## config.mk

```make
export PLATFORM = ihp-sg13g2
export DESIGN_NAME = ctrl_pipeline_flat
export DESIGN_NICKNAME = d
export VERILOG_FILES = /design/src/rtl/ctrl_pipeline.sv /design/src/rtl/ctrl_pipeline_if.sv /design/src/flat_wrapper.sv
export SDC_FILE = /design/constraint.sdc
export NUM_CORES = 1
export LEC_CHECK = 0
export ABC_AREA = 0
export BUFFER_PORTS_ARGS = -buffer_cell sg13g2_buf_2
export CORE_MARGIN = 18
export CORE_UTILIZATION = 42
export CTS_BUF_LIST = sg13g2_buf_8
export CTS_CLUSTER_SIZE = 5
export DETAILED_ROUTE_END_ITERATION = 7
export GPL_ROUTABILITY_DRIVEN = 0
export MAX_ROUTING_LAYER = Metal4
export PLACE_DENSITY_LB_ADDON = 0.25
export SETUP_SLACK_MARGIN = 0.5
export SYNTH_ARGS = -nofsm -noshare
export SYNTH_HDL_FRONTEND = slang
export SYNTH_SLANG_ARGS = --single-unit
export TNS_END_PERCENT = 1
```

## constraint.sdc

```tcl
create_clock -name clk -period 1 [get_ports clk]
set_clock_uncertainty 0.05 [all_clocks]
set_input_delay 0.2 -clock clk [delete_from_list [all_inputs] [get_ports clk]]
set_output_delay 0.2 -clock clk [all_outputs]
set_load 0.02 [all_outputs]
```

## src/rtl/ctrl_pipeline.sv

```systemverilog
// lc3b control-word pipeline: intake decode, DEPTH registered stages, memory-wait
// freeze, younger-stage flush and a wrapping retirement counter.
package lc3b_pkg;
    typedef logic [3:0] lc3b_opcode;
    typedef logic [2:0] lc3b_aluop;

    localparam lc3b_opcode op_br  = 4'b0000;
    localparam lc3b_opcode op_add = 4'b0001;
    localparam lc3b_opcode op_and = 4'b0101;
    localparam lc3b_opcode op_ldr = 4'b0110;
    localparam lc3b_opcode op_str = 4'b0111;
    localparam lc3b_opcode op_not = 4'b1001;

    localparam lc3b_aluop alu_add  = 3'd0;
    localparam lc3b_aluop alu_and  = 3'd1;
    localparam lc3b_aluop alu_not  = 3'd2;
    localparam lc3b_aluop alu_pass = 3'd3;

    typedef struct packed {
        lc3b_opcode opcode;
        lc3b_aluop  aluop;
        logic       load_regfile;
        logic       load_cc;
        logic       sr2mux_sel;
        logic       mem_read;
        logic       mem_write;
        logic       addr1mux_sel;
        logic [1:0] addr2mux_sel;
        logic       regfilemux_sel;
    } lc3b_control_word;
endpackage

module ctrl_pipeline
    import lc3b_pkg::*;
#(
    parameter int DEPTH     = 5,
    parameter int MEM_STAGE = 3
) (
    input  logic              clk,
    input  logic              reset_n,
    ctrl_pipeline_if.slave    bus
);
    lc3b_control_word             dec;
    logic                         dec_illegal;
    lc3b_control_word [DEPTH-1:0] stg_ctrl;
    logic [DEPTH-1:0]             stg_valid;
    logic                         illegal_q;
    logic [15:0]                  retire_q;
    logic                         mem_wait;
    logic                         hold;
    logic                         ready;
    logic                         accept;

    always_comb begin
        dec         = '0;
        dec_illegal = 1'b0;
        dec.opcode  = bus.opcode;
        case (bus.opcode)
            op_add: begin
                dec.aluop        = alu_add;
                dec.load_regfile = 1'b1;
                dec.load_cc      = 1'b1;
                dec.sr2mux_sel   = bus.imm_check;
            end
            op_and: begin
                dec.aluop        = alu_and;
                dec.load_regfile = 1'b1;
                dec.load_cc      = 1'b1;
                dec.sr2mux_sel   = bus.imm_check;
            end
            op_not: begin
                dec.aluop        = alu_not;
                dec.load_regfile = 1'b1;
                dec.load_cc      = 1'b1;
            end
            op_ldr: begin
                dec.mem_read       = 1'b1;
                dec.load_regfile   = 1'b1;
                dec.load_cc        = 1'b1;
                dec.addr1mux_sel   = 1'b1;
                dec.addr2mux_sel   = 2'b01;
                dec.regfilemux_sel = 1'b1;
            end
            op_str: begin
                dec.mem_write    = 1'b1;
                dec.addr1mux_sel = 1'b1;
                dec.addr2mux_sel = 2'b01;
            end
            op_br: begin
            end
            default: begin
                // Unsupported opcodes still occupy a slot, but as an all-zero word.
                dec         = '0;
                dec_illegal = 1'b1;
            end
        endcase
    end

    assign mem_wait = stg_valid[MEM_STAGE]
                    & (stg_ctrl[MEM_STAGE].mem_read | stg_ctrl[MEM_STAGE].mem_write)
                    & ~bus.mem_resp;
    assign hold     = bus.stall | mem_wait;
    assign ready    = ~hold & ~bus.flush;
    assign accept   = bus.in_valid & ready;

    always_ff @(posedge clk or negedge reset_n) begin
        if (!reset_n) begin
            stg_valid <= '0;
            stg_ctrl  <= '0;
            illegal_q <= 1'b0;
            retire_q  <= '0;
        end else begin
            illegal_q <= accept & dec_illegal;
            if (!hold) begin
                stg_valid <= {stg_valid[DEPTH-2:0], accept};
                stg_ctrl  <= {stg_ctrl[DEPTH-2:0], dec};
                if (stg_valid[DEPTH-1]) begin
                    retire_q <= retire_q + 16'd1;
                end
            end
            // Flush overrides the shift for younger stages and bubbles MEM_STAGE on advance.
            if (bus.flush) begin
                for (int k = 0; k < MEM_STAGE; k++) begin
                    stg_valid[k] <= 1'b0;
                end
                if (!hold) begin
                    stg_valid[MEM_STAGE] <= 1'b0;
                end
            end
        end
    end

    assign bus.in_ready     = ready;
    assign bus.stage_valid  = stg_valid;
    assign bus.stage_ctrl   = stg_ctrl;
    assign bus.illegal_op   = illegal_q;
    assign bus.retire_count = retire_q;
    assign bus.mem_read     = stg_valid[MEM_STAGE] & stg_ctrl[MEM_STAGE].mem_read;
    assign bus.mem_write    = stg_valid[MEM_STAGE] & stg_ctrl[MEM_STAGE].mem_write;
endmodule
```

## src/rtl/ctrl_pipeline_if.sv

```systemverilog
// Intake, memory handshake and per-stage observation bundle for ctrl_pipeline.
// Control words travel as raw 16-bit vectors here so this file has no package dependency.
interface ctrl_pipeline_if #(
    parameter int DEPTH = 5
);
    localparam int CW_W = 16;

    logic                           in_valid;
    logic                           in_ready;
    logic [3:0]                     opcode;
    logic                           imm_check;
    logic                           stall;
    logic                           flush;
    logic                           mem_resp;
    logic                           mem_read;
    logic                           mem_write;
    logic [DEPTH-1:0]               stage_valid;
    logic [DEPTH-1:0][CW_W-1:0]     stage_ctrl;
    logic                           illegal_op;
    logic [15:0]                    retire_count;

    modport slave (
        input  in_valid, opcode, imm_check, stall, flush, mem_resp,
        output in_ready, mem_read, mem_write, stage_valid, stage_ctrl,
        output illegal_op, retire_count
    );

    modport master (
        output in_valid, opcode, imm_check, stall, flush, mem_resp,
        input  in_ready, mem_read, mem_write, stage_valid, stage_ctrl,
        input  illegal_op, retire_count
    );
endinterface

```

## src/flat_wrapper.sv

```systemverilog
// flat-port wrapper written by rule: the top's interface ports become plain ports
module ctrl_pipeline_flat import lc3b_pkg::*;
#(
    parameter int DEPTH     = 5,
    parameter int MEM_STAGE = 3
)
  (clk, reset_n, bus_in_valid, bus_opcode, bus_imm_check, bus_stall, bus_flush, bus_mem_resp, bus_in_ready, bus_mem_read, bus_mem_write, bus_stage_valid, bus_stage_ctrl, bus_illegal_op, bus_retire_count);
  ctrl_pipeline_if #(.DEPTH(DEPTH)) bus_i ();
  input  logic clk;
  input  logic reset_n;
  input wire logic [$bits(bus_i.in_valid)-1:0] bus_in_valid;
  input wire logic [$bits(bus_i.opcode)-1:0] bus_opcode;
  input wire logic [$bits(bus_i.imm_check)-1:0] bus_imm_check;
  input wire logic [$bits(bus_i.stall)-1:0] bus_stall;
  input wire logic [$bits(bus_i.flush)-1:0] bus_flush;
  input wire logic [$bits(bus_i.mem_resp)-1:0] bus_mem_resp;
  output wire logic [$bits(bus_i.in_ready)-1:0] bus_in_ready;
  output wire logic [$bits(bus_i.mem_read)-1:0] bus_mem_read;
  output wire logic [$bits(bus_i.mem_write)-1:0] bus_mem_write;
  output wire logic [$bits(bus_i.stage_valid)-1:0] bus_stage_valid;
  output wire logic [$bits(bus_i.stage_ctrl)-1:0] bus_stage_ctrl;
  output wire logic [$bits(bus_i.illegal_op)-1:0] bus_illegal_op;
  output wire logic [$bits(bus_i.retire_count)-1:0] bus_retire_count;
  assign bus_i.in_valid = bus_in_valid;
  assign bus_i.opcode = bus_opcode;
  assign bus_i.imm_check = bus_imm_check;
  assign bus_i.stall = bus_stall;
  assign bus_i.flush = bus_flush;
  assign bus_i.mem_resp = bus_mem_resp;
  assign bus_in_ready = bus_i.in_ready;
  assign bus_mem_read = bus_i.mem_read;
  assign bus_mem_write = bus_i.mem_write;
  assign bus_stage_valid = bus_i.stage_valid;
  assign bus_stage_ctrl = bus_i.stage_ctrl;
  assign bus_illegal_op = bus_i.illegal_op;
  assign bus_retire_count = bus_i.retire_count;
  ctrl_pipeline #(.DEPTH(DEPTH), .MEM_STAGE(MEM_STAGE)) u_core (.clk(clk), .reset_n(reset_n), .bus(bus_i));
endmodule
```

==> results of run 1 <==
-- synth_stat cells --
cell | n | area share [%]
dfrbpq_1 | 67 | 61
buf_1 | 35 | 4.7
mux2_1 | 32 | 11
nand2_1 | 21 | 2.8
o21ai_1 | 16 | 2.7
xnor2_1 | 15 | 4.0
inv_1 | 9 | 0.91
nand3_1 | 9 | 1.5
nand4_1 | 8 | 1.6
and2_1 | 6 | 1.0
buf_8 | 6 | 2.6
a21oi_1 | 5 | 0.84
nor2_1 | 4 | 0.54
a21oi_2 | 2 | 0.54
and3_1 | 2 | 0.47
and4_1 | 2 | 0.54
buf_4 | 2 | 0.54
mux2_2 | 2 | 0.74
nand2b_1 | 2 | 0.34
a21o_1 | 1 | 0.24
buf_2 | 1 | 0.17
nand3b_1 | 1 | 0.24
nor2b_1 | 1 | 0.17
nor2b_2 | 1 | 0.24
nor3_2 | 1 | 0.30
or2_1 | 1 | 0.17
tielo | 1 | 0.13
xor2_1 | 1 | 0.27
-- where the power goes --
part           total (mW)  switching [mW]  internal, mW
combinational       0.843           0.392         0.451
sequential           3.99           0.103          3.88
clock                2.05           0.772          1.28
-- how the worst max path moves through the flow --
stage	endpoint	slack, ns	cells past startpoint
after floorplan	u_core.bus.stage_ctrl[69]	0.01	5
after global placement	u_core.bus.stage_ctrl[1]	-0.06	7
after detailed placement	u_core.bus.stage_ctrl[1]	-0.08	7
after CTS	bus_in_ready	-0.19	5
after global routing	bus_in_ready	-0.23	5
final	bus_in_ready	-0.17	5
-- flip-flops by register name, indices dropped and copies added, names as in the netlist --
name                     count
u_core.bus.stage_valid       5
u_core.bus.retire_count     16
u_core.bus.stage_ctrl       45
u_core.bus.illegal_op        1
-- what timing repair did --
action	CTS	global route
resized for setup	58	30
setup buffers	2	4
cloned	0	0
pin swaps	5	9
endpoints found under the setup margin	215	169
-- area by class of cell --
class	instances	area, sq um	area share [%]
Clock buffer	17	401.0	5.132
Clock inverter	15	81.65	1.045
Inverter	9	48.99	0.6270
Multi-Input combinational cell	133	1638	20.97
Sequential cell	67	3328	42.59
Tie cell	10	72.58	0.9289
Timing Repair Buffer	161	2243	28.70
-- worst reg2reg max path, delay by kind of cell, from the launching register on --
| kind | cells | stage delay, ns |
|---|---|---|
| AO/OA/AOI/OAI | 2 | 0.15 |
| flip-flops | 1 | 0.18 |
| AND/OR/NAND/NOR | 2 | 0.23 |
| buffers and inverters | 4 | 0.37 |
-- metrics by stage --
| step | setup WS [ns] | hold WS (ns) | TNS (ns) |
|---|---|---|---|
| 2_1_floorplan | 0.01205 | 0.2027 | 0 |
| 3_3_place_gp | -0.05676 | 0.2196 | -0.4695 |
| 3_5_place_dp | -0.08291 | 0.2300 | -0.9199 |
| 4_1_cts | -0.1916 | 0.07158 | -1.772 |
| 5_1_grt | -0.2283 | 0.06175 | -5.762 |
| 6_report | -0.1688 | 0.07899 | -2.563 |
-- metal layers --
metal	vias up	GRT usage, %
Metal5	-	-
Metal2	970	17.56
Metal1	1168	-
Metal3	24	10.63
Metal4	0	0
-- cells by family after synthesis --
group | after synthesis | share of synthesized area [%]
buffers and inverters | 53 | 8.947
DFF | 67 | 60.85
muxes | 34 | 11.50
xor gates and xnor gates | 16 | 4.305
AOI/OAI and AO/OA | 24 | 4.305
and+or+nand+nor | 59 | 9.956
other | 1 | 0.1345
==> results.cfg, run 1 <==
[yosys]
ys_types = 28
seq_area_frac_synth_pct = 60.85
netlist_area_sq_um = 5394
ys_seq_elements = 67
synthesis.instances = 254
syn_area_per_cell_sq_um = 21.24
synth_warnings = 1

[hold_path]
hold_end = u_core.bus.stage_valid[1]
hold_depth = 2
hp-start = bus_flush
hold_path_class = input pin to register

[timing]
drv_slew = 0
setup_viol_count_final = 50
rsz0062_at_grt = yes
period_share_pct = 116.9
drv_fanout = 1
slew_headroom_pct = 92.85
worst_slew_pin_slew_ns = 0.1794
period_needed_ns = 1.169
finalWorstSetupSlack_ns = -0.1688
fmax_mhz = 855.6
hold_violations = 0

[detailed_routing]
vias = 2162
vias_per_cell = 5.248
top_layer = Metal4
wl_metal3_microns = 4809
wl_metal4_microns = 84
drtIter0Drc = 100
avgRoutedWirePerCell_microns = 27.24
routed_wl_microns = 11220
firstDrtPassIters = 4
wl_metal2_microns = 6329
antenna_left = 0
route.detailed.drc = 0

[setup_path]
crit_path_frequent_cell = buf_8
cpMaxStageDelayCell = dfrbpq_2
start_kind = register
path_buf_inv = 2
reg2reg_setup_slack_ns = -0.11
reg2reg_from = u_core.bus.stage_ctrl[52]
cp.arrival_ns = 0.92
end_kind = primary output
worstPathCellList = or2_1, a21o_2, buf_8, nor2_2, buf_8
critical_path_peak_fanout = 4
startpoint = u_core.bus.stage_ctrl[52]
cp_top_family = simple AND/OR/NAND/NOR gates
worst_r2r_endpoint = u_core.bus.stage_ctrl[4]
r2r_cells = 8
worstPathRequired_ns = 0.75
critical-path-max-stage-delay_ns = 0.18
worstSetupPathType = register to primary output

[finish]
drive_above_1_share_pct = 46.60
fin_nets = 410
fin_util_pct = 63.18
design_area_sq_um = 7813
area_delta_synth_final_pct = 44.84
mostFrequentLayoutCells = buf_2 (85), buf_8 (65), dfrbpq_1 (42)
final_cells = 412
antenna_cells = 0
fillers = 592
mostFrequentLayoutCell = buf_2

[power_and_ir_drop]
power_mw = 6.879
irDropWorstVdd_mv = 13.01
total_leakage_power_nw = 366.0
powerDensity_nw_per_um2 = 880.5

[die]
die_width_microns = 149.3
n_tap_cell = 0
start_util_pct = 43.62
coreArea_sq_um = 12370
rows = 29
fp.dieH_microns = 149.3
num_io_pins = 116
die_area_sq_um = 22300

[clocking]
cts.sinks = 67
cts_hold_buffers = 0
cts_root_buf = buf_8
clk_path_buf_depth = 2
path_clk_slew_ns = 0.03
numCtsBuffers = 17
htree_levels = 4
cts_tree = built
clk_latency_ns = 0.22

[global_routing]
grt_remaining_overflow = 0
antenna_found_initial = 0
grt_pass1_wl_microns = 16520
grt.total_usage_pct = 9.509
grt_max_degree = 17
grt_pass1_vias = 2328

[status]
status = finished with violations
violations = max-fanout violations, negative setup slack

[placed_design]
placement.io_buffers = 105
dp_cells = 374
detailed_place_hpwl_microns = 8339
place_area_sq_um = 6545

[job]
drv_cap = 0
Note: power is estimated with default switching activity, not from simulation.
==> run 2, diff against run 1 <==
--- a/config.mk
+++ b/config.mk
@@ -6,8 +6,7 @@
 export NUM_CORES = 1
 export LEC_CHECK = 0
 export ABC_AREA = 0
-export BUFFER_PORTS_ARGS = -buffer_cell sg13g2_buf_2
-export CORE_MARGIN = 18
+export BUFFER_PORTS_ARGS = -buffer_cell sg13g2_buf_4
 export CORE_UTILIZATION = 42
 export CTS_BUF_LIST = sg13g2_buf_8
 export CTS_CLUSTER_SIZE = 5
==> results.cfg, run 2 (synthesis results as in run 1) <==
[status]
status = finished with violations
violations = max-fanout violations, negative setup slack

[setup_path]
end_kind = primary output
reg2reg_setup_slack_ns = -0.10
cpMaxStageDelayCell = dfrbpq_2
critical_path_peak_fanout = 3
reg2reg_from = u_core.bus.stage_ctrl[52]
r2r_cells = 7
path_buf_inv = 2
crit_path_frequent_cell = buf_8
critical-path-max-stage-delay_ns = 0.18
worstPathRequired_ns = 0.75
timing.critical_path.depth = 5
start_kind = register
cp_top_family = simple AND/OR/NAND/NOR gates
worstPathCellList = or2_1, a21o_2, buf_8, nor2_2, buf_8
cp.arrival_ns = 0.92
worst_r2r_endpoint = u_core.bus.retire_count[9]
worstSetupPathType = register to primary output

[global_routing]
grt_max_degree = 17
grt_remaining_overflow = 0
grt.total_usage_pct = 9.798
antenna_found_initial = 0
grt_pass1_vias = 2409
grt_pass1_wl_microns = 16870

[die]
fp.dieH_microns = 148.3
coreArea_sq_um = 12370
n_tap_cell = 0
die_width_microns = 148.3
rows = 29
num_io_pins = 116
die_area_sq_um = 22000
start_util_pct = 43.62

[power_and_ir_drop]
power_mw = 7.145
powerDensity_nw_per_um2 = 832.0
irDropWorstVdd_mv = 9.683
total_leakage_power_nw = 349.8

[clocking]
cts.sinks = 67
clk_path_buf_depth = 2
path_clk_slew_ns = 0.03
cts_hold_buffers = 0
cts_tree = built
cts_root_buf = buf_8
htree_levels = 4
clk_latency_ns = 0.22
numCtsBuffers = 17

[timing]
setup_tns_ns = -1.349
period_share_pct = 117.3
setup_viol_count_final = 34
finalWorstSetupSlack_ns = -0.1726
period_needed_ns = 1.173
drv_fanout = 1
drv_slew = 0
hold_violations = 0
slew_headroom_pct = 90.67
fmax_mhz = 852.8
rsz0062_at_grt = yes
worst_slew_pin_slew_ns = 0.2341

[detailed_routing]
routed_wl_microns = 11100
vias = 2124
drtIter0Drc = 111
avgRoutedWirePerCell_microns = 27.22
vias_per_cell = 5.206
route.detailed.drc = 0
firstDrtPassIters = 4
antenna_left = 0

[finish]
mostFrequentLayoutCell = buf_8
fillers = 521
mostFrequentLayoutCells = buf_8 (93), dfrbpq_2 (57), buf_4 (46)
largest_register_ffs = 45
final_cells = 408
fin_util_pct = 69.45
area_delta_synth_final_pct = 59.20
antenna_cells = 0
drive_above_1_share_pct = 54.66
fin_nets = 408

[hold_path]
hold_path_class = input pin to register
hp-start = bus_flush
hold_depth = 2
hold_end = u_core.bus.stage_valid[2]

[placed_design]
detailed_place_hpwl_microns = 8312
dp_cells = 375
placement.io_buffers = 105

[job]
drv_cap = 0
==> run 2: changes by cell type in the layout (fill, tap and decap cells not counted), sizes merged <==
cell and delta:
buf -2, inv -2
==> run 2: through the flow <==
stage | hold slack [ns] | setup slack (ns) | area (sq um)
finish | 0.06953 | -0.1726 | 8588
global route | 0.05007 | -0.2467 | 8588
CTS | 0.05601 | -0.1997 | 8167
detailed placement | 0.2275 | -0.05021 | 7063
global placement | 0.2232 | -0.03485 | 7063
floorplan | 0.2027 | 0.01205 | 5501
==> run 2: what timing repair did <==
| action | 4_1_cts | 5_1_grt |
|---|---|---|
| gates resized for setup | 107 | 53 |
| setup buffers | 2 | 1 |
| pin swaps | 7 | 4 |
| setup endpoints to repair | 184 | 184 |
==> run 2: metal layers <==
metal | track usage [%] | up-vias | routed length, microns
Metal5 | - | - | 0
Metal4 | 0 | 0 | 36
Metal3 | 10.89 | 10 | 4661
Metal2 | 18.18 | 947 | 6406
Metal1 | - | 1167 | -
==> run 2: area by class of cell <==
class                           count  area (sq um)  area share [%]
Multi-Input combinational cell    133          1628           18.95
Clock inverter                     13         70.76          0.8240
Timing Repair Buffer              159          2981           34.71
Sequential cell                    67          3386           39.43
Inverter                            9         48.99          0.5705
Tie cell                           10         72.58          0.8451
Clock buffer                       17         401.0           4.669
==> run 2: where the power goes <==
group | switching [mW] | total, mW | internal (mW)
logic | 0.393 | 1.06 | 0.670
registers | 0.134 | 4.05 | 3.91
clock network | 0.762 | 2.04 | 1.27
total | 1.29 | 7.15 | 5.86
==> run 2: how the worst max path moves through the flow <==
stage,from,to,slack (ns)
after floorplan,u_core.bus.stage_valid[3],u_core.bus.stage_ctrl[69],0.01
after global placement,u_core.bus.stage_ctrl[52],u_core.bus.retire_count[4],-0.03
after detailed placement,u_core.bus.stage_ctrl[52],u_core.bus.retire_count[4],-0.05
after CTS,u_core.bus.stage_ctrl[53],bus_in_ready,-0.20
after global routing,u_core.bus.stage_ctrl[52],bus_in_ready,-0.25
final,u_core.bus.stage_ctrl[52],bus_in_ready,-0.17
==> run 3, diff against run 2 <==
--- a/config.mk
+++ b/config.mk
@@ -13,7 +13,7 @@
 export DETAILED_ROUTE_END_ITERATION = 7
 export GPL_ROUTABILITY_DRIVEN = 0
 export MAX_ROUTING_LAYER = Metal4
-export PLACE_DENSITY_LB_ADDON = 0.25
+export PLACE_DENSITY = 0.77
 export SETUP_SLACK_MARGIN = 0.5
 export SYNTH_ARGS = -nofsm -noshare
 export SYNTH_HDL_FRONTEND = slang
==> results.cfg, run 3 (synthesis results as in run 1) <==
[status]
violations = max-fanout violations, negative setup slack
status = finished with violations

[power_and_ir_drop]
p_clk_share_pct = 28.8
irDropWorstVdd_mv = 11.53
p_comb_share_pct = 14.4
total_leakage_power_nw = 350.4
p_seq_share_pct = 56.8
power_mw = 7.098
p_int_mw = 5.802
p_sw_mw = 1.296
powerDensity_nw_per_um2 = 829.7
swShare_pct = 18.26

[finish]
antenna_cells = 0
drive_above_1_share_pct = 56.05
design_area_sq_um = 8555
fin_nets = 405
area_delta_synth_final_pct = 58.59
final_cells = 405
mostFrequentLayoutCells = buf_8 (77), buf_4 (65), dfrbpq_2 (55)
largest_register_ffs = 45
mostFrequentLayoutCell = buf_8

[global_routing]
grt_pass1_wl_microns = 17340
grt_remaining_overflow = 0
grt_max_degree = 17
antenna_found_initial = 0
grt_pass1_vias = 2350
grt.total_usage_pct = 10.13

[timing]
drv_fanout = 1
slew_headroom_pct = 90.31
period_needed_ns = 1.199
finalWorstSetupSlack_ns = -0.1988
setup_tns_ns = -4.039
worst_slew_pin_slew_ns = 0.2430
drv_slew = 0
fmax_mhz = 834.2
period_share_pct = 119.9
setup_viol_count_final = 60
rsz0062_at_grt = yes
hold_violations = 0

[die]
fp.dieH_microns = 148.3
die_area_sq_um = 22000
start_util_pct = 43.62
coreArea_sq_um = 12370
num_io_pins = 116
die_width_microns = 148.3
rows = 29
n_tap_cell = 0

[setup_path]
worst_r2r_endpoint = u_core.bus.illegal_op
start_kind = register
worstPathRequired_ns = 0.75
path_buf_inv = 2
worstPathCellList = or2_1, a21o_1, buf_8, nor2_2, buf_8
cp_top_family = simple AND/OR/NAND/NOR gates
cpMaxStageDelayCell = dfrbpq_2
cp.arrival_ns = 0.95
r2r_cells = 9
critical-path-max-stage-delay_ns = 0.18
worstSetupPathType = register to primary output
end_kind = primary output
critical_path_peak_fanout = 2
reg2reg_setup_slack_ns = -0.19
crit_path_frequent_cell = buf_8
reg2reg_from = u_core.bus.stage_ctrl[52]

[detailed_routing]
vias_per_cell = 5.402
firstDrtPassIters = 4
avgRoutedWirePerCell_microns = 28.47
wl_metal3_microns = 4638
drtIter0Drc = 104
route.detailed.drc = 0
wl_metal4_microns = 199
routed_wl_microns = 11530
wl_metal2_microns = 6693
vias = 2188
antenna_left = 0

[clocking]
cts_root_buf = buf_8
htree_levels = 4
cts.sinks = 67
clk_path_buf_depth = 2
clk_latency_ns = 0.22
numCtsBuffers = 17
path_clk_slew_ns = 0.03
cts_hold_buffers = 0
cts_tree = built

[placed_design]
place_area_sq_um = 7071
dp_cells = 365
post-place-ws_ns = -0.03587
detailed_place_hpwl_microns = 8502
placement.io_buffers = 105

[job]
drv_cap = 0

[hold_path]
hold_depth = 2
hold_end = u_core.bus.stage_valid[1]
hold_path_class = input pin to register
hp-start = bus_flush
-- run 3: how the worst max path moves through the flow --
stage	start	end	depth (start not counted)
2_1_floorplan	u_core.bus.stage_valid[3]	u_core.bus.stage_ctrl[69]	5
3_3_place_gp	bus_mem_resp	u_core.bus.stage_ctrl[31]	7
3_5_place_dp	bus_stall	u_core.bus.retire_count[14]	6
4_1_cts	u_core.bus.stage_ctrl[53]	bus_in_ready	5
5_1_grt	u_core.bus.stage_ctrl[52]	bus_in_ready	5
6_report	u_core.bus.stage_ctrl[52]	bus_in_ready	5
-- run 3: final cells by class --
type | count | area [sq um]
Tie cell | 10 | 72.58
Inverter | 9 | 48.99
Fill cell | 516 | 3810
Timing Repair Buffer | 156 | 2950
Multi-Input combinational cell | 133 | 1629
Sequential cell | 67 | 3382
Clock buffer | 17 | 401.0
Clock inverter | 13 | 70.76
-- run 3: stage by stage --
| step | util, % | hold WS [ns] |
|---|---|---|
| 2_1_floorplan | - | 0.2027 |
| 6_report | 69.19 | 0.07638 |
| 4_1_cts | 66.05 | 0.06089 |
| 3_3_place_gp | 57.18 | 0.2225 |
| 3_5_place_dp | 57.18 | 0.2256 |
| 5_1_grt | 69.19 | 0.06257 |
-- run 3: power by group through the flow --
stage / registers, mW / logic (mW) / clock network, mW
floorplan: 4.07 / 0.298 / 0
global placement: 3.99 / 0.810 / 0
detailed placement: 4.00 / 0.819 / 0
CTS: 4.01 / 0.964 / 2.07
global route: 4.05 / 1.08 / 2.20
finish: 4.03 / 1.02 / 2.04
-- run 3: layer usage --
layer	track usage [%]	vias up	part of all wire, %
Metal4	0.1259	0	1.7
Metal3	10.50	35	40
Metal2	19.65	988	58
Metal1	-	1165	-
Metal5	-	-	0
-- run 3: repair_timing --
| action | 4_1_cts | 5_1_grt |
|---|---|---|
| pin swaps | 9 | 5 |
| gates resized for setup | 95 | 50 |
| setup buffers | 8 | 2 |
| setup endpoints to repair | 207 | 164 |
-- run 3: worst reg2reg max path: cells and delay by family, from the launching register on --
family                 cells  stage delay (ns)
DFF                        1             0.18
buffers and inverters      5             0.39
AOI/OAI and AO/OA          1             0.14
and+or+nand+nor            3             0.32
